`src/rtl/scalar_writeback_unit.sv`:
```
// Scalar write-back stage: buffers ALU/LSU results in an in-order FIFO and drains them
// into the register file write port. Optional forwarding search enabled by SCALAR_WB_BYPASS_EN.

`ifndef RF_NOP
`define RF_NOP 2'b00
`endif
`ifndef SCALAR_RF_WRITE
`define SCALAR_RF_WRITE 2'b01
`endif
`ifndef RF_FINISHED
`define RF_FINISHED 2'b10
`endif

module scalar_writeback_unit #(
    parameter int LEN        = 32,
    parameter int FIFO_DEPTH = 4,
    parameter int PTR_WIDTH  = 2
) (
    input  logic                 clk,
    input  logic                 rst,
    input  logic                 rdy_in,
    input  logic                 alu_valid,
    input  logic [4:0]           alu_rd,
    input  logic [LEN-1:0]       alu_data,
    output logic                 alu_ready,
    input  logic                 lsu_valid,
    input  logic [4:0]           lsu_rd,
    input  logic [LEN-1:0]       lsu_data,
    output logic                 lsu_ready,
    output logic [1:0]           rf_signal,
    output logic [4:0]           rf_rd,
    output logic [LEN-1:0]       rf_data,
    output logic                 write_back_enabled,
    input  logic [1:0]           rf_status,
    output logic [PTR_WIDTH:0]   fifo_count,
    output logic                 busy
`ifdef SCALAR_WB_BYPASS_EN
    ,
    input  logic [4:0]           byp_rs,
    output logic                 byp_hit,
    output logic [LEN-1:0]       byp_data
`endif
);

    localparam logic [PTR_WIDTH:0] L_CNT_M1 = (PTR_WIDTH+1)'(FIFO_DEPTH - 1);
    localparam logic [PTR_WIDTH:0] L_CNT_M2 = (PTR_WIDTH+1)'(FIFO_DEPTH - 2);

    typedef enum logic [1:0] {StIdle, StIssue, StWait} state_t;

    state_t               r_state;
    state_t               w_state_nxt;
    logic [PTR_WIDTH-1:0] r_wptr;
    logic [PTR_WIDTH-1:0] r_rptr;
    logic [PTR_WIDTH:0]   r_count;
    logic [4:0]           r_rd_mem   [FIFO_DEPTH];
    logic [LEN-1:0]       r_data_mem [FIFO_DEPTH];

    logic                 w_lsu_push;
    logic                 w_alu_push;
    logic                 w_pop;
    logic [PTR_WIDTH:0]   w_push_cnt;
    logic [PTR_WIDTH:0]   w_count_nxt;
    logic [PTR_WIDTH-1:0] w_alu_slot;
    logic                 w_issue;

    // Readiness looks only at the registered count; a same-cycle pop does not free space.
    assign lsu_ready = rdy_in && (r_count <= L_CNT_M1);
    assign alu_ready = rdy_in && (lsu_valid ? (r_count <= L_CNT_M2) : (r_count <= L_CNT_M1));

    // rd==0 still handshakes but is never enqueued.
    assign w_lsu_push  = lsu_valid && lsu_ready && (lsu_rd != 5'd0);
    assign w_alu_push  = alu_valid && alu_ready && (alu_rd != 5'd0);
    assign w_pop       = rdy_in && (r_state == StWait) && (rf_status == `RF_FINISHED);
    assign w_push_cnt  = (PTR_WIDTH+1)'(w_lsu_push) + (PTR_WIDTH+1)'(w_alu_push);
    assign w_count_nxt = r_count + w_push_cnt - (PTR_WIDTH+1)'(w_pop);
    assign w_alu_slot  = r_wptr + PTR_WIDTH'(w_lsu_push);

    always_comb begin
        w_state_nxt = r_state;
        if (rdy_in) begin
            case (r_state)
                StIdle:  if (r_count != '0) w_state_nxt = StIssue;
                StIssue: w_state_nxt = StWait;
                StWait: begin
                    if (rf_status == `RF_FINISHED) begin
                        w_state_nxt = (w_count_nxt != '0) ? StIssue : StIdle;
                    end
                end
                default: w_state_nxt = StIdle;
            endcase
        end
    end

    always_ff @(posedge clk or posedge rst) begin
        if (rst) begin
            r_state <= StIdle;
            r_wptr  <= '0;
            r_rptr  <= '0;
            r_count <= '0;
        end else if (rdy_in) begin
            r_state <= w_state_nxt;
            r_count <= w_count_nxt;
            r_wptr  <= r_wptr + PTR_WIDTH'(w_push_cnt);
            if (w_pop) r_rptr <= r_rptr + 1'b1;
        end
    end

    // LSU is the older entry when both push in the same cycle.
    always_ff @(posedge clk) begin
        if (!rst && w_lsu_push) begin
            r_rd_mem[r_wptr]   <= lsu_rd;
            r_data_mem[r_wptr] <= lsu_data;
        end
        if (!rst && w_alu_push) begin
            r_rd_mem[w_alu_slot]   <= alu_rd;
            r_data_mem[w_alu_slot] <= alu_data;
        end
    end

    assign w_issue            = (r_state == StIssue);
    assign write_back_enabled = w_issue;
    assign rf_signal          = w_issue ? `SCALAR_RF_WRITE : `RF_NOP;
    assign rf_rd              = w_issue ? r_rd_mem[r_rptr] : 5'd0;
    assign rf_data            = w_issue ? r_data_mem[r_rptr] : '0;
    assign fifo_count         = r_count;
    assign busy               = (r_count != '0) || (r_state != StIdle);

`ifdef SCALAR_WB_BYPASS_EN
    logic [PTR_WIDTH-1:0] w_byp_idx;

    // Walk from head to tail so the youngest match overwrites older ones.
    always_comb begin
        byp_hit   = 1'b0;
        byp_data  = '0;
        w_byp_idx = '0;
        for (int i = 0; i < FIFO_DEPTH; i++) begin
            w_byp_idx = r_rptr + PTR_WIDTH'(i);
            if (((PTR_WIDTH+1)'(i) < r_count) && (byp_rs != 5'd0) &&
                (r_rd_mem[w_byp_idx] == byp_rs)) begin
                byp_hit  = 1'b1;
                byp_data = r_data_mem[w_byp_idx];
            end
        end
    end
`endif

endmodule

```
`config.mk`:
```
export PLATFORM = asap7
export DESIGN_NAME = scalar_writeback_unit
export DESIGN_NICKNAME = d
export VERILOG_FILES = /design/src/rtl/scalar_writeback_unit.sv
export SDC_FILE = /design/constraint.sdc
export NUM_CORES = 1
export LEC_CHECK = 0
export BUFFER_PORTS_ARGS = -buffer_cell BUFx3_ASAP7_75t_R
export CAP_MARGIN = 5
export CORE_ASPECT_RATIO = 1.25
export CORE_MARGIN = 1.2
export CORE_UTILIZATION = 45
export CORNER = BC
export CTS_BUF_LIST = BUFx4_ASAP7_75t_R BUFx8_ASAP7_75t_R
export DETAILED_ROUTE_END_ITERATION = 8
export GPL_TIMING_DRIVEN = 0
export PLACE_DENSITY_LB_ADDON = 0.05
export RECOVER_POWER = 50
export SLEW_MARGIN = 20
export SYNTH_ARGS = -nofsm -noshare
export SYNTH_HDL_FRONTEND = slang
export SYNTH_SLANG_ARGS = --single-unit
```
`constraint.sdc`:
```
# times in ps, capacitances in fF
create_clock -name clk -period 450 [get_ports clk]
set_input_delay 45 -clock clk [delete_from_list [all_inputs] [get_ports clk]]
set_output_delay 45 -clock clk [all_outputs]
set_load 0.5 [all_outputs]
```
`asap7_excerpts/config.mk`:
```
# Some lines of asap7/config.mk
# The design's config.mk overrides what is set with ?=.
export DONT_USE_CELLS          = *x1p*_ASAP7* *xp*_ASAP7*
export DONT_USE_CELLS          += SDF* ICG*
export MIN_ROUTING_LAYER       ?= M2
export MIN_CLK_ROUTING_LAYER   ?= M4
export MAX_ROUTING_LAYER       ?= M7
```
`asap7_excerpts/tech.lef`:
```
# Some lines of asap7/lef/asap7_tech_1x_201209.lef
LAYER M2
  TYPE ROUTING ;
  DIRECTION HORIZONTAL ;
  WIDTH 0.018 ;
  PITCH 0.045 0.036 ;
END M2
LAYER M3
  TYPE ROUTING ;
  DIRECTION VERTICAL ;
  PITCH 0.036 ;
  WIDTH 0.018 ;
END M3
LAYER M4
  TYPE ROUTING ;
  DIRECTION HORIZONTAL ;
  PITCH 0.048 ;
  WIDTH 0.024 ;
END M4
LAYER M5
  TYPE ROUTING ;
  DIRECTION VERTICAL ;
  PITCH 0.048 ;
  WIDTH 0.024 ;
END M5
LAYER M6
  TYPE ROUTING ;
  DIRECTION HORIZONTAL ;
  PITCH 0.064 ;
  WIDTH 0.032 ;
END M6
LAYER M7
  TYPE ROUTING ;
  DIRECTION VERTICAL ;
  PITCH 0.064 ;
  WIDTH 0.032 ;
  TYPE ROUTING ;
  DIRECTION VERTICAL ;
END M7
# Some lines of asap7/lef/asap7sc7p5t_28_R_1x_220121a.lef
SITE asap7sc7p5t
  CLASS CORE ;
  SIZE 0.054 BY 0.270 ;
END asap7sc7p5t
```
`asap7_excerpts/setRC.tcl`:
```
# Some lines of asap7/setRC.tcl
# kohm/um and fF/um, for estimates until the routed wires are extracted.
set_layer_rc -layer M2 -resistance 4.62311E-02 -capacitance 1.84542E-01
set_layer_rc -layer M3 -resistance 3.63251E-02 -capacitance 1.53955E-01
set_layer_rc -layer M4 -resistance 2.03083E-02 -capacitance 1.89434E-01
set_layer_rc -layer M5 -resistance 1.93005E-02 -capacitance 1.71593E-01
set_layer_rc -layer M6 -resistance 1.18619E-02 -capacitance 1.76146E-01
set_layer_rc -layer M7 -resistance 1.25311E-02 -capacitance 1.47030E-01
set_wire_rc -signal -resistance 3.23151E-02 -capacitance 1.73323E-01
set_wire_rc -clock -resistance 5.13971E-02 -capacitance 1.44549E-01
```
`asap7_excerpts/cells.lib`:
```
/* An excerpt, not the whole library; the values are those that the flow read. It holds, for a
   selection of cell families, the type with the most total area after synthesis of the first run.
   Some cells of the worst setup path after layout of the first run are included. Some of that
   path's arcs have their delay table, with only the index points near the path's slews and loads.
   Where several tables fit an arc's edges, the slowest sets its delay; tables that set no delay on
   this path are left out. All files have the units and conditions of the first. Everything else is
   left out. */
/* asap7/lib/NLDM/asap7sc7p5t_AO_RVT_FF_nldm_211120.lib.gz */
library (asap7sc7p5t_AO_RVT_FF_nldm_211120) {
  delay_model : table_lookup;
  capacitive_load_unit (1,ff);
  leakage_power_unit : "1pW";
  time_unit : "1ps";
  voltage_unit : "1V";
  input_threshold_pct_fall : 50;
  input_threshold_pct_rise : 50;
  nom_temperature : 0;
  nom_voltage : 0.77;
  output_threshold_pct_fall : 50;
  output_threshold_pct_rise : 50;
  slew_lower_threshold_pct_fall : 10;
  slew_lower_threshold_pct_rise : 10;
  slew_upper_threshold_pct_fall : 90;
  slew_upper_threshold_pct_rise : 90;
  operating_conditions (PVT_0P77V_0C) {
    process : 1;
    temperature : 0;
    voltage : 0.77;
  }
  lu_table_template (delay_template_7x7_x1) {
    variable_1 : input_net_transition;
    variable_2 : total_output_net_capacitance;
  }
  cell (AO32x1_ASAP7_75t_R) {
    area : 0.11664;
    leakage_power () {
      value : 81.0493;
    }
    pin (Y) {
      direction : output;
      function : "(A1 * A2 * A3) + (B1 * B2)";
    }
    pin (A1) {
      direction : input;
      capacitance : 0.555933;
    }
    pin (A2) {
      direction : input;
      capacitance : 0.469737;
    }
    pin (A3) {
      direction : input;
      capacitance : 0.517448;
    }
    pin (B1) {
      direction : input;
      capacitance : 0.485909;
    }
    pin (B2) {
      direction : input;
      capacitance : 0.443089;
    }
  }
  cell (AOI21x1_ASAP7_75t_R) {
    area : 0.11664;
    pin (Y) {
      direction : output;
      function : "(!A1 * !B) + (!A2 * !B)";
      timing () {
        related_pin : "A1";
        timing_sense : negative_unate;
        timing_type : combinational;
        cell_fall (delay_template_7x7_x1) {
          index_1 ("10, 20, 40");
          index_2 ("1.44, 2.88, 5.76");
          values ( \
            "9.24866, 12.1756, 17.986", \
            "11.6772, 15.1407, 21.0177", \
            "14.7353, 19.315, 26.7816" \
          );
        }
      }
    }
    pin (A1) {
      direction : input;
      capacitance : 1.23979;
    }
    pin (A2) {
      direction : input;
      capacitance : 1.08977;
    }
    pin (B) {
      direction : input;
      capacitance : 1.24162;
    }
  }
}
/* asap7/lib/NLDM/asap7sc7p5t_INVBUF_RVT_FF_nldm_220122.lib.gz */
library (asap7sc7p5t_INVBUF_RVT_FF_nldm_211120) {
  lu_table_template (delay_template_7x7_x1) {
    variable_1 : input_net_transition;
    variable_2 : total_output_net_capacitance;
  }
  cell (BUFx2_ASAP7_75t_R) {
    area : 0.0729;
    pin (Y) {
      direction : output;
      function : "A";
      timing () {
        related_pin : "A";
        timing_sense : positive_unate;
        timing_type : combinational;
        cell_rise (delay_template_7x7_x1) {
          index_1 ("5, 10, 20");
          index_2 ("5.76, 11.52");
          values ( \
            "19.2469, 27.0069", \
            "20.7855, 28.5441", \
            "23.4934, 31.2509" \
          );
        }
      }
    }
    pin (A) {
      direction : input;
      capacitance : 0.577042;
    }
  }
}
/* asap7/lib/NLDM/asap7sc7p5t_OA_RVT_FF_nldm_211120.lib.gz */
library (asap7sc7p5t_OA_RVT_FF_nldm_211120) {
  lu_table_template (delay_template_7x7_x1) {
    variable_1 : input_net_transition;
    variable_2 : total_output_net_capacitance;
  }
  cell (OA211x2_ASAP7_75t_R) {
    area : 0.11664;
    leakage_power () {
      value : 109.87;
    }
    pin (Y) {
      direction : output;
      function : "(A1 * B * C) + (A2 * B * C)";
    }
    pin (A1) {
      direction : input;
      capacitance : 0.541166;
    }
    pin (A2) {
      direction : input;
      capacitance : 0.570419;
    }
    pin (B) {
      direction : input;
      capacitance : 0.437017;
    }
    pin (C) {
      direction : input;
      capacitance : 0.447261;
    }
  }
  cell (OA31x2_ASAP7_75t_R) {
    area : 0.2187;
    pin (Y) {
      direction : output;
      function : "(A1 * B1) + (A2 * B1) + (A3 * B1)";
      timing () {
        related_pin : "A1";
        timing_sense : positive_unate;
        timing_type : combinational;
        cell_rise (delay_template_7x7_x1) {
          index_1 ("10, 20");
          index_2 ("1.44, 2.88");
          values ( \
            "22.3755, 25.1763", \
            "25.3348, 28.122" \
          );
        }
      }
    }
    pin (A1) {
      direction : input;
      capacitance : 0.976859;
    }
    pin (A2) {
      direction : input;
      capacitance : 0.981166;
    }
    pin (A3) {
      direction : input;
      capacitance : 1.15869;
    }
    pin (B1) {
      direction : input;
      capacitance : 0.556164;
    }
  }
}
/* asap7/lib/NLDM/asap7sc7p5t_SIMPLE_RVT_FF_nldm_211120.lib.gz */
library (asap7sc7p5t_SIMPLE_RVT_FF_nldm_250407) {
  lu_table_template (delay_template_7x7) {
    variable_1 : input_net_transition;
    variable_2 : total_output_net_capacitance;
  }
  cell (AND3x1_ASAP7_75t_R) {
    area : 0.08748;
    pin (Y) {
      direction : output;
      function : "(A * B * C)";
      timing () {
        related_pin : "B";
        timing_sense : positive_unate;
        timing_type : combinational;
        cell_rise (delay_template_7x7) {
          index_1 ("20, 40, 80");
          index_2 ("0.72, 1.44");
          values ( \
            "19.5793, 22.1907", \
            "22.2795, 24.9614", \
            "26.2325, 28.9676" \
          );
        }
      }
    }
    pin (A) {
      direction : input;
      capacitance : 0.653322;
    }
    pin (B) {
      direction : input;
      capacitance : 0.612447;
    }
    pin (C) {
      direction : input;
      capacitance : 0.645417;
    }
  }
  cell (FAx1_ASAP7_75t_R) {
    area : 0.20412;
    pin (CON) {
      direction : output;
      function : "(!A * !B) + (!A * !CI) + (!B * !CI)";
      timing () {
        related_pin : "B";
        timing_sense : negative_unate;
        timing_type : combinational;
        when : "(!A * CI)";
        cell_rise (delay_template_7x7) {
          index_1 ("5, 10, 20, 40");
          index_2 ("0.72, 1.44");
          values ( \
            "14.9759, 18.8182", \
            "16.3148, 20.2073", \
            "19.2649, 23.1567", \
            "24.4961, 29.095" \
          );
        }
      }
    }
    pin (SN) {
      direction : output;
      function : "(A * B * !CI) + (A * !B * CI) + (!A * B * CI) + (!A * !B * !CI)";
    }
    pin (A) {
      direction : input;
      capacitance : 2.04328;
    }
    pin (B) {
      direction : input;
      capacitance : 2.24198;
    }
    pin (CI) {
      direction : input;
      capacitance : 1.65129;
    }
  }
  cell (XOR2x2_ASAP7_75t_R) {
    area : 0.16038;
    pin (Y) {
      direction : output;
      function : "(A * !B) + (!A * B)";
      timing () {
        related_pin : "B";
        timing_sense : non_unate;
        timing_type : combinational;
        cell_rise (delay_template_7x7) {
          index_1 ("10, 20, 40");
          index_2 ("1.44, 2.88");
          values ( \
            "25.3921, 28.0178", \
            "28.3523, 30.9757", \
            "32.7811, 35.3928" \
          );
        }
      }
    }
    pin (A) {
      direction : input;
      capacitance : 0.995826;
    }
    pin (B) {
      direction : input;
      capacitance : 1.08174;
    }
  }
}
/* asap7/lib/NLDM/asap7sc7p5t_SEQ_RVT_FF_nldm_220123.lib */
library (asap7sc7p5t_SEQ_RVT_FF_nldm_220123) {
  lu_table_template (delay_template_7x7) {
    variable_1 : input_net_transition;
    variable_2 : total_output_net_capacitance;
  }
  cell (DFFASRHQNx1_ASAP7_75t_R) {
    area : 0.37908;
    pin (QN) {
      direction : output;
      function : "IQN";
      timing () {
        related_pin : "CLK";
        timing_sense : non_unate;
        timing_type : rising_edge;
        cell_rise (delay_template_7x7) {
          index_1 ("10, 20");
          index_2 ("1.44, 2.88, 5.76");
          values ( \
            "42.001, 47.8334, 57.5094", \
            "44.7092, 50.5411, 60.2201" \
          );
        }
      }
    }
    pin (CLK) {
      direction : input;
      capacitance : 0.503152;
    }
    pin (D) {
      direction : input;
      capacitance : 0.623429;
    }
    pin (RESETN) {
      direction : input;
      capacitance : 0.802909;
    }
    pin (SETN) {
      direction : input;
      capacitance : 1.16446;
    }
    ff (IQN,IQNN) {
      clear : "!SETN";
      clocked_on : "CLK";
      next_state : "!D";
      preset : "!RESETN";
    }
  }
  cell (DFFHQNx1_ASAP7_75t_R) {
    area : 0.2916;
    leakage_power () {
      value : 150.698;
    }
    pin (QN) {
      direction : output;
      function : "IQN";
    }
    pin (CLK) {
      direction : input;
      capacitance : 0.52201;
    }
    pin (D) {
      direction : input;
      capacitance : 0.62135;
    }
    ff (IQN,IQNN) {
      clocked_on : "CLK";
      next_state : "!D";
    }
  }
}
```
Yosys cells after proc, flatten, opt, wreduce, memory -nomap -nowiden

Memories as Yosys holds them, arrays and structs flattened.
Cells that the tools add are included.
Widths: inputs -> output; s select.

Add/sub/neg operators: 6
Reduce and logical (&&, ||, !) cells: 20
Multiplexer cells: 12
Order comparisons: 2
Eq/ne operators: 5

Operator list:

| kind                | count |
|---|---|
| $mux 32             | 1 |
| $logic_and 1x1->1   | 10 |
| $reduce_bool 5->1   | 2 |
| $mux 1              | 7 |
| $le 3x2->1 const B  | 2 |
| $pmux 2 s3          | 1 |
| $reduce_bool 3->1   | 2 |
| $mux 5              | 1 |
| $eq 2x2->1 const B  | 2 |
| $mux 2              | 2 |
| $add 3x2->3         | 1 |
| $reduce_and 3->1    | 1 |
| $sub 3x1->3         | 1 |
| $add 1x1->2         | 1 |
| $add 2x1->2         | 1 |
| $add 2x1->2 const B | 1 |
| $add 2x2->2         | 1 |
| $eq 2x1->1 const B  | 1 |
| $logic_not 2->1     | 1 |
| $ne 2x1->1 const B  | 1 |
| $ne 2x2->1 const B  | 1 |
| $reduce_and 2->1    | 1 |
| $reduce_bool 2->1   | 1 |
| $logic_not 1->1     | 1 |
| $logic_or 1x1->1    | 1 |

Memories kept: 2
RAM bits: 148
Input port bits: 81
Bits in registers: 9

Memories:

| memory     | words | width | rd ports | clocked after Yosys merged registers in | wr ports | RTL line | text |
|---|---|---|---|---|---|---|---|
| r_data_mem | 4     | 32    | 1        | 0                                       | 2        | 56       | `logic [LEN-1:0] r_data_mem [FIFO_DEPTH];` |
| r_rd_mem   | 4     | 5     | 1        | 0                                       | 2        | 55       | `logic [4:0] r_rd_mem [FIFO_DEPTH];` |

Logic depth before layout (Yosys ltp)

Gate-level depths: netlist of the first run.

Depth in word-level cells: 12
Depth in mapped cells: 10
Depth with buffers taken out: 9

Least setup slack after synthesis of the first run

No wires, ideal clock.

Path type: input -> register
From: in rdy_in
To: reg r_state[0]
Arrival: 266.3 ps
Stages on the path: 10
Path buffers: 1
Library setup time: 14.7 ps
Slack: 169.0 ps
Required time: 435.3 ps
Cell sequence: BUFx3 -> AND3x2 -> AND2x2 -> XNOR2x2 -> NAND2x1 -> AOI21x1 -> FAx1 -> XOR2x2 -> XNOR2x2 -> OA31x2

Longest elaborated chain between the ends: 10
Elaborated cells between the ends (all ways): 16
Those cells by class: 3 x add/sub; 3 x mux; 10 x reduce/logical

RTL lines:

| what                                               | RTL line | text |
|---|---|---|
| start, declared                                    | 21       | `input logic rdy_in,` |
| $logic_and 1x1->1 (on tied branches)               | 67, 68   |  |
| $logic_and 1x1->1 (on tied branches) (2 in series) | 71, 72   |  |
| $add 1x1->2                                        | 74       | `assign w_push_cnt = (PTR_WIDTH+1)'(w_lsu_push) + (PTR_WIDTH+1)'(w_alu_push);` |
| $add 3x2->3                                        | 75       | `assign w_count_nxt = r_count + w_push_cnt - (PTR_WIDTH+1)'(w_pop);` |
| $sub 3x1->3                                        | 75       |  |
| $reduce_bool 3->1                                  | 86       | `w_state_nxt = (w_count_nxt != '0) ? StIssue : StIdle;` |
| $mux 1                                             | 86       |  |
| $mux 2                                             | 85       | `` if (rf_status == `RF_FINISHED) begin `` |
| $pmux 2 s3                                         | 81       | `case (r_state)` |
| end signal, assigned                               | 96       | `r_state <= StIdle;` |
| end signal, assigned                               | 101      | `r_state <= w_state_nxt;` |
| end, declared                                      | 50       | `state_t r_state;` |

Several ways; a longest one is shown, not always the timed one. The select of a mux whose other input is x is not followed.
A chain may end at the register's enable or synchronous reset.

Worst setup path after layout of the first run

From: reg r_count[2] (netlist: fifo_count[2])
To: reg r_state[0]

Longest elaborated chain between the ends: 12
Elaborated cells between the ends (all ways): 19
Those cells by class: 3 x add/sub; 2 x order compare; 1 x eq/ne; 4 x mux; 9 x reduce/logical

RTL lines:

| what                            | RTL line | text |
|---|---|---|
| start, declared                 | 54       | `logic [PTR_WIDTH:0] r_count;` |
| start signal, assigned          | 102      | `r_count <= w_count_nxt;` |
| $le 3x2->1 (on tied branches)   | 67, 68   |  |
| $mux 1                          | 68       | `assign alu_ready = rdy_in && (lsu_valid ? (r_count <= L_CNT_M2) : (r_count <= L_CNT_M1));` |
| $logic_and 1x1->1               | 68       |  |
| $logic_and 1x1->1 (2 in series) | 72       | `assign w_alu_push = alu_valid && alu_ready && (alu_rd != 5'd0);` |
| $add 1x1->2                     | 74       |  |
| $add 3x2->3                     | 75       |  |
| $sub 3x1->3                     | 75       |  |
| $reduce_bool 3->1               | 86       |  |
| $mux 1                          | 86       |  |
| $mux 2                          | 85       |  |
| $pmux 2 s3                      | 81       |  |

Several ways; a longest one is shown, not always the timed one. The select of a mux whose other input is x is not followed.

The excerpt's cells in the synthesized netlist of the first run

Instances and area:

| cell type        | count | area (um^2) |
|---|---|---|
| DFFHQNx1         | 148   | 43.157 |
| AO32x1           | 129   | 15.047 |
| OA211x2          | 76    | 8.865 |
| BUFx2            | 68    | 4.957 |
| DFFASRHQNx1      | 9     | 3.412 |
| AND3x1           | 7     | 0.612 |
| AOI21x1          | 5     | 0.583 |
| OA31x2           | 1     | 0.219 |
| FAx1             | 1     | 0.204 |
| XOR2x2           | 1     | 0.160 |
| other types (26) | 509   | 41.932 |
| all cells        | 954   | 119.148 |

Slew, load and delay along the final worst setup path of the first run

Loads are pin plus wire capacitance. Wire resistance can move a delay away from a plain table lookup.

Path type: register -> register
Clock arrival at the launching flip-flop: 61.1 ps

Arc by arc:

| cell type   | pins    | edge in and out | wire delay to the input (ps) | slew at the input (ps) | fanout | load capacitance (fF) | cell delay (ps) |
|---|---|---|---|---|---|---|---|
| DFFASRHQNx1 | CLK->QN | rise->rise      | 0.0                          | 14.3                   | 6      | 5.51                  | 57.6 |
| AND3x1      | B->Y    | rise->rise      | 0.4                          | 43.5                   | 1      | 0.56                  | 22.0 |
| OA211x2     | B->Y    | rise->rise      | 0.0                          | 8.7                    | 1      | 0.62                  | 19.1 |
| BUFx2       | A->Y    | rise->rise      | 0.0                          | 7.6                    | 8      | 6.71                  | 20.9 |
| XNOR2x2     | B->Y    | rise->fall      | 0.8                          | 24.0                   | 4      | 3.91                  | 32.1 |
| NAND2x1     | B->Y    | fall->rise      | 0.3                          | 15.3                   | 2      | 3.38                  | 16.9 |
| AOI21x1     | A1->Y   | rise->fall      | 0.2                          | 30.3                   | 1      | 2.34                  | 15.7 |
| FAx1        | B->CON  | fall->rise      | 0.2                          | 19.9                   | 1      | 1.16                  | 21.6 |
| XOR2x2      | B->Y    | rise->rise      | 0.1                          | 30.1                   | 1      | 1.12                  | 30.0 |
| XNOR2x2     | A->Y    | rise->rise      | 0.1                          | 8.4                    | 2      | 2.01                  | 22.3 |
| OA31x2      | A1->Y   | rise->rise      | 0.2                          | 10.7                   | 1      | 0.99                  | 21.7 |

Arrival: 343.6 ps
Required time: 499.3 ps
Slack: 155.7 ps

==> results.json, run 1 <==
{
  "drv_cap": 0,
  "slowest_delay_ps": 58,
  "core_area_um2": 258,
  "die_h_um": 20.6,
  "viasPerCell": 8.03,
  "comb_power_share_pct": 47.4,
  "cts-buffers-inserted": 17,
  "cts_max_level": 4,
  "p_per_area_mw_per_mm2": 21600,
  "timing.fmax_mhz": 3400,
  "crit_chain": "AND3x1, OA211x2, BUFx2, XNOR2x2, NAND2x1, AOI21x1, FAx1, XOR2x2, XNOR2x2, OA31x2",
  "power.leakage_nw": 87.2,
  "n_antenna_cell": 0,
  "seq_area_frac_synth_pct": 39.1,
  "setup_violations": 0,
  "io_pins": 127,
  "wl_m2_mm": 1.36,
  "min_path_type": "in -> reg",
  "status": "finished clean",
  "grt_pass1_vias": 9030,
  "setup_tns_ps": 0,
  "share_seq_of_total_power_pct": 38.2,
  "fp.dieW_um": 17.0,
  "num_rows": 66,
  "cp_num_buf_inv": 1,
  "overflow": 0,
  "hpwlAfterDp_mm": 2.42,
  "arrival_ps": 344,
  "grt_start_max_net_pins": 17,
  "skew_ps": 6.02,
  "synth_seq_cells": 157,
  "area_growth_pct": 15.7,
  "clockPowerShare_pct": 14.3,
  "dp.cells": 1219,
  "layout.nets": 1190,
  "slew_viol_final": 0,
  "critPathTopFamily": "XOR/XNOR gates",
  "die-area_um2": 349,
  "portBuffers": 125,
  "crit_top_cell": "XNOR2x2",
  "layout.cells.non_filler": 1253,
  "route.m4.wl_um": 342,
  "sw_frac_of_total_pct": 34.8,
  "p_int_mw": 1.94,
  "place.gp.congestion": 0.576,
  "nFillCells": 1508,
  "cp_data_required_time_ps": 499,
  "crit_slowest_cell": "DFFASRHQNx1",
  "clk_latency_ps": 61,
  "vias": 10100,
  "post-route-period-util_pct": 65.4,
  "relSlewSlack_pct": 70.7,
  "endpoint_kind": "flop",
  "clkSinkCount": 157,
  "tritoncts": "done",
  "root_buffer": "BUFx4",
  "drive_gt1_share_pct": 40.2,
  "peakVddDrop_uv": 5720,
  "synthCells": 954,
  "wl_per_cell_um": 2.82,
  "yosysWarnings": 1,
  "drt_iter0_markers": 277,
  "p_sw_mw": 1.04,
  "syn_area_um2": 119,
  "critPathMaxFanout": 8,
  "drtAntennaViolNets": 0,
  "fin_crit_ps": 294,
  "drtPass1Iterations": 4,
  "synth.distinct_cells": 36,
  "drc": 0,
  "initial_core_util_pct": 46.2,
  "top_layer": "M5",
  "clk_pin_slew_ps": 16,
  "rsz0062_at_grt": "false",
  "grt_use_total_pct": 12.0,
  "cts.path.max_buffers": 2,
  "grt_pass1_wl_mm": 5.15,
  "m3WireLength_mm": 1.73,
  "worst_setup_path_start_kind": "flop",
  "worstMarginPinSlew_ps": 93.6,
  "routed_wl_mm": 3.53,
  "hold_viol": 0,
  "worstSetupPathType": "reg -> reg",
  "avgSynthCellArea_um2": 0.125
}
-- worst paths after layout --
check                                     to  depth (start not counted)  slack [ps]         startpoint
max in group asynchronous          r_rptr[1]                          4         401                rst
min                        r_data_mem[3][28]                          3           8       lsu_data[28]
max reg2reg                       r_state[0]                         10         156      fifo_count[2]
min reg2reg                r_data_mem[3][27]                          2          45  r_data_mem[3][27]
min in group asynchronous         r_state[0]                          4          26                rst
max                               r_state[0]                         10         156      fifo_count[2]
-- per-stage QoR --
| stage | instance area, um^2 | util [%] | setup slack, ps | power [mW] | hold slack, ps |
|---|---|---|---|---|---|
| 5_1_grt | 138 | 53.5 | 147 | 3.07 | 4.73 |
| 6_report | 138 | 53.5 | 156 | 2.98 | 8.09 |
| 2_1_floorplan | 119 | - | 169 | 2.27 | 42.5 |
| 3_3_place_gp | 134 | 52.1 | 146 | 2.57 | 44.3 |
| 3_5_place_dp | 134 | 52.1 | 146 | 2.57 | 44.2 |
| 4_1_cts | 139 | 53.8 | 154 | 2.98 | 5.05 |
-- worst min-delay path: cells and delay by family --
| kind | cells | cell delay (ps) |
|---|---|---|
| AO/OA/AOI/OAI | 2 | 26 |
| buffers and inverters | 1 | 11 |
-- power by group through the flow --
stage               registers [mW]  clock network (mW)  logic (mW)
finish                        1.14               0.428        1.41
global route                  1.15               0.442        1.47
CTS                           1.14               0.427        1.42
detailed placement            1.16                   0        1.41
global placement              1.16                   0        1.41
floorplan                     1.15                   0        1.12
-- repair_timing --
action,4_1_cts,5_1_grt
setup buffers,0,0
hold buffers,2,0
resized for setup,0,0
hold endpoints to repair,9,0
-- registers in the layout (all words and copies together), names as in the netlist --
signal	count
r_wptr	2
r_rptr	2
r_rd_mem	20
fifo_count	3
r_state	2
r_data_mem	128
-- final cells by class --
cell class | count | area, um^2 | share of cell area (%)
clock buffers | 23 | 3.59 | 2.60
repair buffers | 127 | 11.0 | 7.96
clock inverters | 9 | 0.773 | 0.560
flip-flops and latches | 157 | 46.6 | 33.8
tie cells | 10 | 0.437 | 0.317
multi-input cells | 544 | 57.6 | 41.7
well taps | 132 | 3.85 | 2.79
plain buffers | 89 | 7.03 | 5.10
inverters | 162 | 7.10 | 5.15
-- cell usage after synthesis --
master | instances | share of area [%]
XNOR2x1 | 1 | 0.15
DFFASRHQNx1 | 9 | 2.9
AO21x2 | 67 | 5.7
AND4x2 | 1 | 0.098
TIELOx1 | 1 | 0.037
AO21x1 | 87 | 6.4
AO22x1 | 19 | 2.1
BUFx2 | 68 | 4.2
AND5x1 | 3 | 0.29
INVx1 | 160 | 5.9
AOI21x1 | 5 | 0.49
OA211x2 | 76 | 7.4
AND2x2 | 5 | 0.37
XOR2x2 | 1 | 0.13
NOR2x2 | 1 | 0.12
NAND2x1 | 76 | 5.6
FAx1 | 1 | 0.17
OR5x1 | 3 | 0.29
BUFx6f | 13 | 1.6
OR2x2 | 2 | 0.15
NOR2x1 | 2 | 0.15
OA31x2 | 1 | 0.18
DFFHQNx1 | 148 | 36
BUFx3 | 7 | 0.51
AND3x1 | 7 | 0.51
OA21x2 | 39 | 3.3
OR3x1 | 2 | 0.15
AO32x1 | 129 | 13
TIEHIx1 | 1 | 0.037
AND3x2 | 2 | 0.17
OAI21x1 | 1 | 0.098
INVx2 | 2 | 0.098
NAND3x1 | 1 | 0.13
AND4x1 | 2 | 0.17
BUFx12f | 1 | 0.22
XNOR2x2 | 10 | 1.3
-- cell families after synthesis --
kind of cell | synth area share [%]
buf+inv | 12.5
flops | 39.1
simple gates | 8.19
other cells | 0.0734
compound gates | 38.4
xor+xnor | 1.63
fa+ha+maj | 0.171
-- cell usage in the layout (no fill, tap or decap), drive strengths merged, types with 5 or more instances in the layout --
cell / count
AND2: 5
AOI21: 5
AND3: 9
OA211: 76
OA21: 39
AO21: 154
INV: 171
NAND2: 76
AO22: 19
TIEHI: 9
AO32: 129
DFFASRHQN: 9
DFFHQN: 148
BUF: 239
XNOR2: 11
-- routing by layer --
layer,vias up,track usage (%)
M2,5544,27.7
M5,0,2.50
M4,103,2.98
M3,686,25.0
M7,-,0
M1,3728,-
M6,0,0
No activity file was read; power rests on OpenSTA's default activity.
==> run 2, diff against run 1 <==
clock period = 300 ps   (was 450 ps; I/O delays follow)
==> results.json, run 2 (synthesized netlist as in run 1, its figures left out) <==
{
  "fp.dieW_um": 17.0,
  "initial_core_util_pct": 46.2,
  "dpl_cell_area_um2": 134,
  "wl_per_cell_um": 2.63,
  "fin_util_pct": 56.7,
  "timing.fmax_mhz": 3470,
  "grt_use_total_pct": 12.3,
  "p_per_area_mw_per_mm2": 30800,
  "final_common_cell": "BUFx2",
  "overflow": 0,
  "peakVddDrop_uv": 8570,
  "drtAntennaViolNets": 0,
  "min_path_type": "in -> reg",
  "arrival_ps": 337,
  "regMostFlops": "r_data_mem",
  "area_growth_pct": 22.7,
  "largest_register_ffs": 128,
  "num_rows": 66,
  "clkSinkCount": 157,
  "grt_pass1_vias": 9603,
  "slowest_delay_ps": 57,
  "fin_crit_ps": 288,
  "worstSetupPathType": "reg -> reg",
  "place.gp.congestion": 0.576,
  "status": "finished clean",
  "crit_top_cell": "XNOR2x2",
  "setup_ws_ps": 12.0,
  "clk_pin_slew_ps": 15,
  "drc": 0,
  "portBuffers": 125,
  "die-area_um2": 349,
  "critPathMaxFanout": 6,
  "drt_iter0_markers": 283,
  "root_buffer": "BUFx4",
  "setup_violations": 0,
  "clk_latency_ps": 61,
  "drv_cap": 0,
  "grt_start_max_net_pins": 17,
  "relSlewSlack_pct": 75.0,
  "drtPass1Iterations": 4,
  "crit_chain": "AND3x2, AND2x2, XNOR2x2, NAND2x1, AOI21x1, FAx1, XOR2x2, XNOR2x2, OA31x2",
  "hold_viol": 0,
  "die_h_um": 20.6,
  "hpwlAfterDp_mm": 2.42,
  "endpoint_kind": "flop",
  "cts_resized": 0,
  "post-route-period-util_pct": 96.0,
  "io_pins": 127,
  "worstMarginPinSlew_ps": 79.9,
  "tritoncts": "done",
  "vias": 10500,
  "grt_pass1_wl_mm": 5.33,
  "cts.hold.buffers_added": 116,
  "cts-buffers-inserted": 17,
  "worst_setup_path_start_kind": "flop",
  "slew_viol_final": 0,
  "power.leakage_nw": 93.0,
  "rsz0062_at_grt": "false",
  "cts_setup_buffers": 0,
  "skew_ps": 5.88,
  "cp_data_required_time_ps": 349,
  "crit_slowest_cell": "DFFASRHQNx1",
  "core_area_um2": 258,
  "viasPerCell": 7.66,
  "cts.path.max_buffers": 2,
  "routed_wl_mm": 3.59,
  "n_antenna_cell": 0,
  "final_cell_mix": "199 x BUFx2, 161 x INVx1, 148 x DFFHQNx1, 129 x AO32x1, 125 x BUFx3",
  "cts_max_level": 4,
  "drive_gt1_share_pct": 45.8,
  "final_cell_area_um2": 146,
  "layout.nets": 1304,
  "dp_slack_ps": 11.3,
  "setup_tns_ps": 0
}
run 2: changes by cell type in the layout (fill, tap and decap cells not counted), sizes merged:
cell / before / now
BUF: 239 / 353
run 2: path summary, 6_finish.rpt:
path                       slack, ps             end  cells after the start            from
hold / removal                     3      r_state[1]                      4    rf_status[1]
max in group asynchronous        237       r_wptr[0]                      6             rst
hold reg to reg                   45  r_rd_mem[1][4]                      2  r_rd_mem[1][4]
setup reg to reg                  12      r_state[0]                      9   fifo_count[2]
setup / recovery                  12      r_state[0]                      9   fifo_count[2]
min in group asynchronous         15       r_rptr[0]                      5             rst
run 2: per-stage QoR:
stage	std cells	hold slack, ps	power [mW]
5_1_grt	1367	1.52	4.64
2_1_floorplan	962	27.5	3.40
3_3_place_gp	1219	38.1	3.85
4_1_cts	1367	0.269	4.51
6_report	1367	2.91	4.50
3_5_place_dp	1219	38.1	3.85
run 2: layout make-up:
cell class,count,area [um^2]
Buffer,89,7.03
Clock buffer,23,3.59
Clock inverter,9,0.773
Fill cell,1501,112
Inverter,162,7.10
Multi-Input combinational cell,544,57.6
Sequential cell,157,46.6
Tap cell,132,3.85
Tie cell,10,0.437
Timing Repair Buffer,241,19.3
run 2: per-layer routing:
| layer | track usage, % | wire, um | part of all wire, % | vias up |
|---|---|---|---|---|
| M7 | 0 | 0 | 0 | - |
| M4 | 2.91 | 371 | 10 | 102 |
| M5 | 2.65 | 103 | 2.9 | 0 |
| M3 | 25.9 | 1780 | 50 | 707 |
| M1 | - | - | - | 3956 |
| M6 | 0 | 0 | 0 | 0 |
| M2 | 28.2 | 1330 | 37 | 5707 |
run 2: where the power goes:
| group | switching, mW | internal, mW | total [mW] |
|---|---|---|---|
| clock | 0.317 | 0.322 | 0.639 |
| sequential | 0.206 | 1.50 | 1.71 |
| combinational | 1.04 | 1.12 | 2.15 |
run 2: critical path: cells and delay by family (launching register included):
family	cells	cell delay [ps]
adder cells (fa/ha/maj)	1	22
AO/OA/AOI/OAI	2	37
flip-flops	1	57
AND/OR/NAND/NOR	3	74
XOR/XNOR	3	84
==> run 3, diff against run 2 <==
CORE_ASPECT_RATIO = 1.75   (was 1.25)
GPL_TIMING_DRIVEN = unset   (was 0)
==> results.json, run 3 (synthesized netlist as in run 1, its figures left out) <==
{
  "status": "finished clean",
  "hold_viol": 0,
  "worst_setup_path_start_kind": "flop",
  "drtAntennaViolNets": 0,
  "clk_latency_ps": 49,
  "drtPass1Iterations": 4,
  "m4_usage_pct": 2.42,
  "vias": 9666,
  "skew_ps": 3.16,
  "critPathTopFamily": "flip-flops",
  "grt_use_total_pct": 11.5,
  "place.gp.congestion": 0.562,
  "portBuffers": 125,
  "r2r_slack_ps": 24,
  "min_path_type": "in -> reg",
  "setup_violations": 0,
  "drt_iter0_markers": 372,
  "regToRegEndpoint": "r_state[0]",
  "layout.nets": 1136,
  "hpwlAfterDp_mm": 2.05,
  "grt_pass1_wl_mm": 4.90,
  "drive_gt1_share_pct": 37.2,
  "num_rows": 79,
  "dp_slack_ps": 24.1,
  "cts_setup_buffers": 0,
  "core_area_um2": 261,
  "grt.m3_usage_pct": 25.4,
  "min_from": "lsu_data[20]",
  "routed_wl_mm": 3.34,
  "layout.cells.non_filler": 1223,
  "slowest_delay_ps": 81,
  "top_usage_layer": "M3",
  "hold_path_end": "r_data_mem[3][20]",
  "slew_viol_final": 0,
  "holdPathStages": 3,
  "gr-usage-m2_pct": 24.0,
  "grt_start_max_net_pins": 39,
  "setup_ws_ps": 23.3,
  "drv_cap": 0,
  "fp.dieW_um": 14.7,
  "dp.cells": 1190,
  "tritoncts": "done",
  "crit_slowest_cell": "DFFASRHQNx1",
  "regMostFlops": "r_data_mem",
  "initial_core_util_pct": 45.6,
  "n_antenna_cell": 0,
  "relSlewSlack_pct": 64.3,
  "peakVddDrop_uv": 5830,
  "p_per_area_mw_per_mm2": 32500,
  "final_cell_area_um2": 135,
  "worstMarginPinSlew_ps": 114,
  "die-area_um2": 352,
  "drc": 0,
  "cp_data_required_time_ps": 270,
  "final_common_cell": "INVx1",
  "setup_tns_ps": 0,
  "rsz0062_at_grt": "false",
  "die_h_um": 23.9,
  "rr_startpoint": "fifo_count[2]",
  "overflow": 0,
  "crit_top_cell": "BUFx3",
  "reg2regPathDepth": 9,
  "post-route-period-util_pct": 92.2,
  "io_pins": 127,
  "cts_max_level": 4,
  "root_buffer": "BUFx8",
  "worstSetupPathType": "reg -> out",
  "timing.fmax_mhz": 3610,
  "cts.path.max_buffers": 2,
  "wl_per_cell_um": 2.73,
  "arrival_ps": 247,
  "area_growth_pct": 13.5,
  "grt_pass1_vias": 8828,
  "cts-buffers-inserted": 17,
  "final_cell_mix": "161 x INVx1, 148 x DFFHQNx1, 133 x BUFx3, 129 x AO32x1, 87 x AO21x1",
  "largest_register_ffs": 128,
  "power.leakage_nw": 84.5,
  "fin_crit_ps": 277,
  "dpl_cell_area_um2": 131,
  "clk_pin_slew_ps": 13,
  "crit_chain": "BUFx3, NAND2x1, OA211x2, OA21x2, BUFx3",
  "endpoint_kind": "output pin",
  "critPathMaxFanout": 20,
  "cp_num_buf_inv": 2,
  "clkSinkCount": 157,
  "nFillCells": 1504,
  "viasPerCell": 7.90
}
## run 3: changes by cell type in the layout (fill, tap and decap cells not counted), sizes merged
cell and delta:
BUF -167, INV -3
## run 3: per-stage QoR
step	hold WS, ps	power [mW]	util (%)
floorplan	27.5	3.40	-
global placement	37.7	3.76	50.1
detailed placement	38.2	3.77	50.1
CTS	3.86	4.40	51.9
global route	2.88	4.53	51.7
finish	5.75	4.39	51.7
## run 3: where the power goes
group	total (mW)	leakage, nW	internal [mW]	switching, mW
clock	0.647	3.78	0.354	0.293
combinational	2.03	56.3	1.05	0.973
sequential	1.72	24.4	1.51	0.211
## run 3: metal layers
layer  wire length, um  vias up
M7                   0        -
M6                   0        0
M5                 110        0
M4                 285       94
M3                1770      677
M2                1180     5275
M1                   -     3620
## run 3: final cells by class
cell class,instances,area [um^2],share of cell area (%)
Tap cell,158,4.61,3.41
Timing Repair Buffer,162,14.5,10.7
Inverter,162,7.10,5.25
Clock buffer,24,4.05,3.00
Clock inverter,6,0.423,0.313
Multi-Input combinational cell,544,57.6,42.6
Tie cell,10,0.437,0.323
Sequential cell,157,46.6,34.4
## run 3: repair_timing
| action | 4_1_cts | 5_1_grt |
|---|---|---|
| hold endpoints to repair | 11 | 0 |
| hold buffers | 3 | 0 |
| endpoints found under the setup margin | 0 | 0 |
| gates resized for setup | 0 | 0 |
## run 3: how the worst max path moves through the flow
stage,start,endpoint,slack [ps],cells past startpoint
6_report,r_rptr[0],rf_data[8],23,5
5_1_grt,fifo_count[2],r_state[0],14,9
4_1_cts,r_rptr[0],rf_rd[3],24,5
3_5_place_dp,rdy_in,r_state[0],24,10
3_3_place_gp,rdy_in,r_state[0],26,10
2_1_floorplan,fifo_count[2],r_state[0],26,10
## run 3: worst reg2reg max path: cells and delay by family, from the launching register on
| kind | cells | stage delay, ps |
|---|---|---|
| compound gates | 2 | 31 |
| xor+xnor | 1 | 31 |
| flops | 1 | 44 |
| simple gates | 4 | 93 |
| fa+ha+maj | 1 | 50 |
| buf+inv | 1 | 13 |
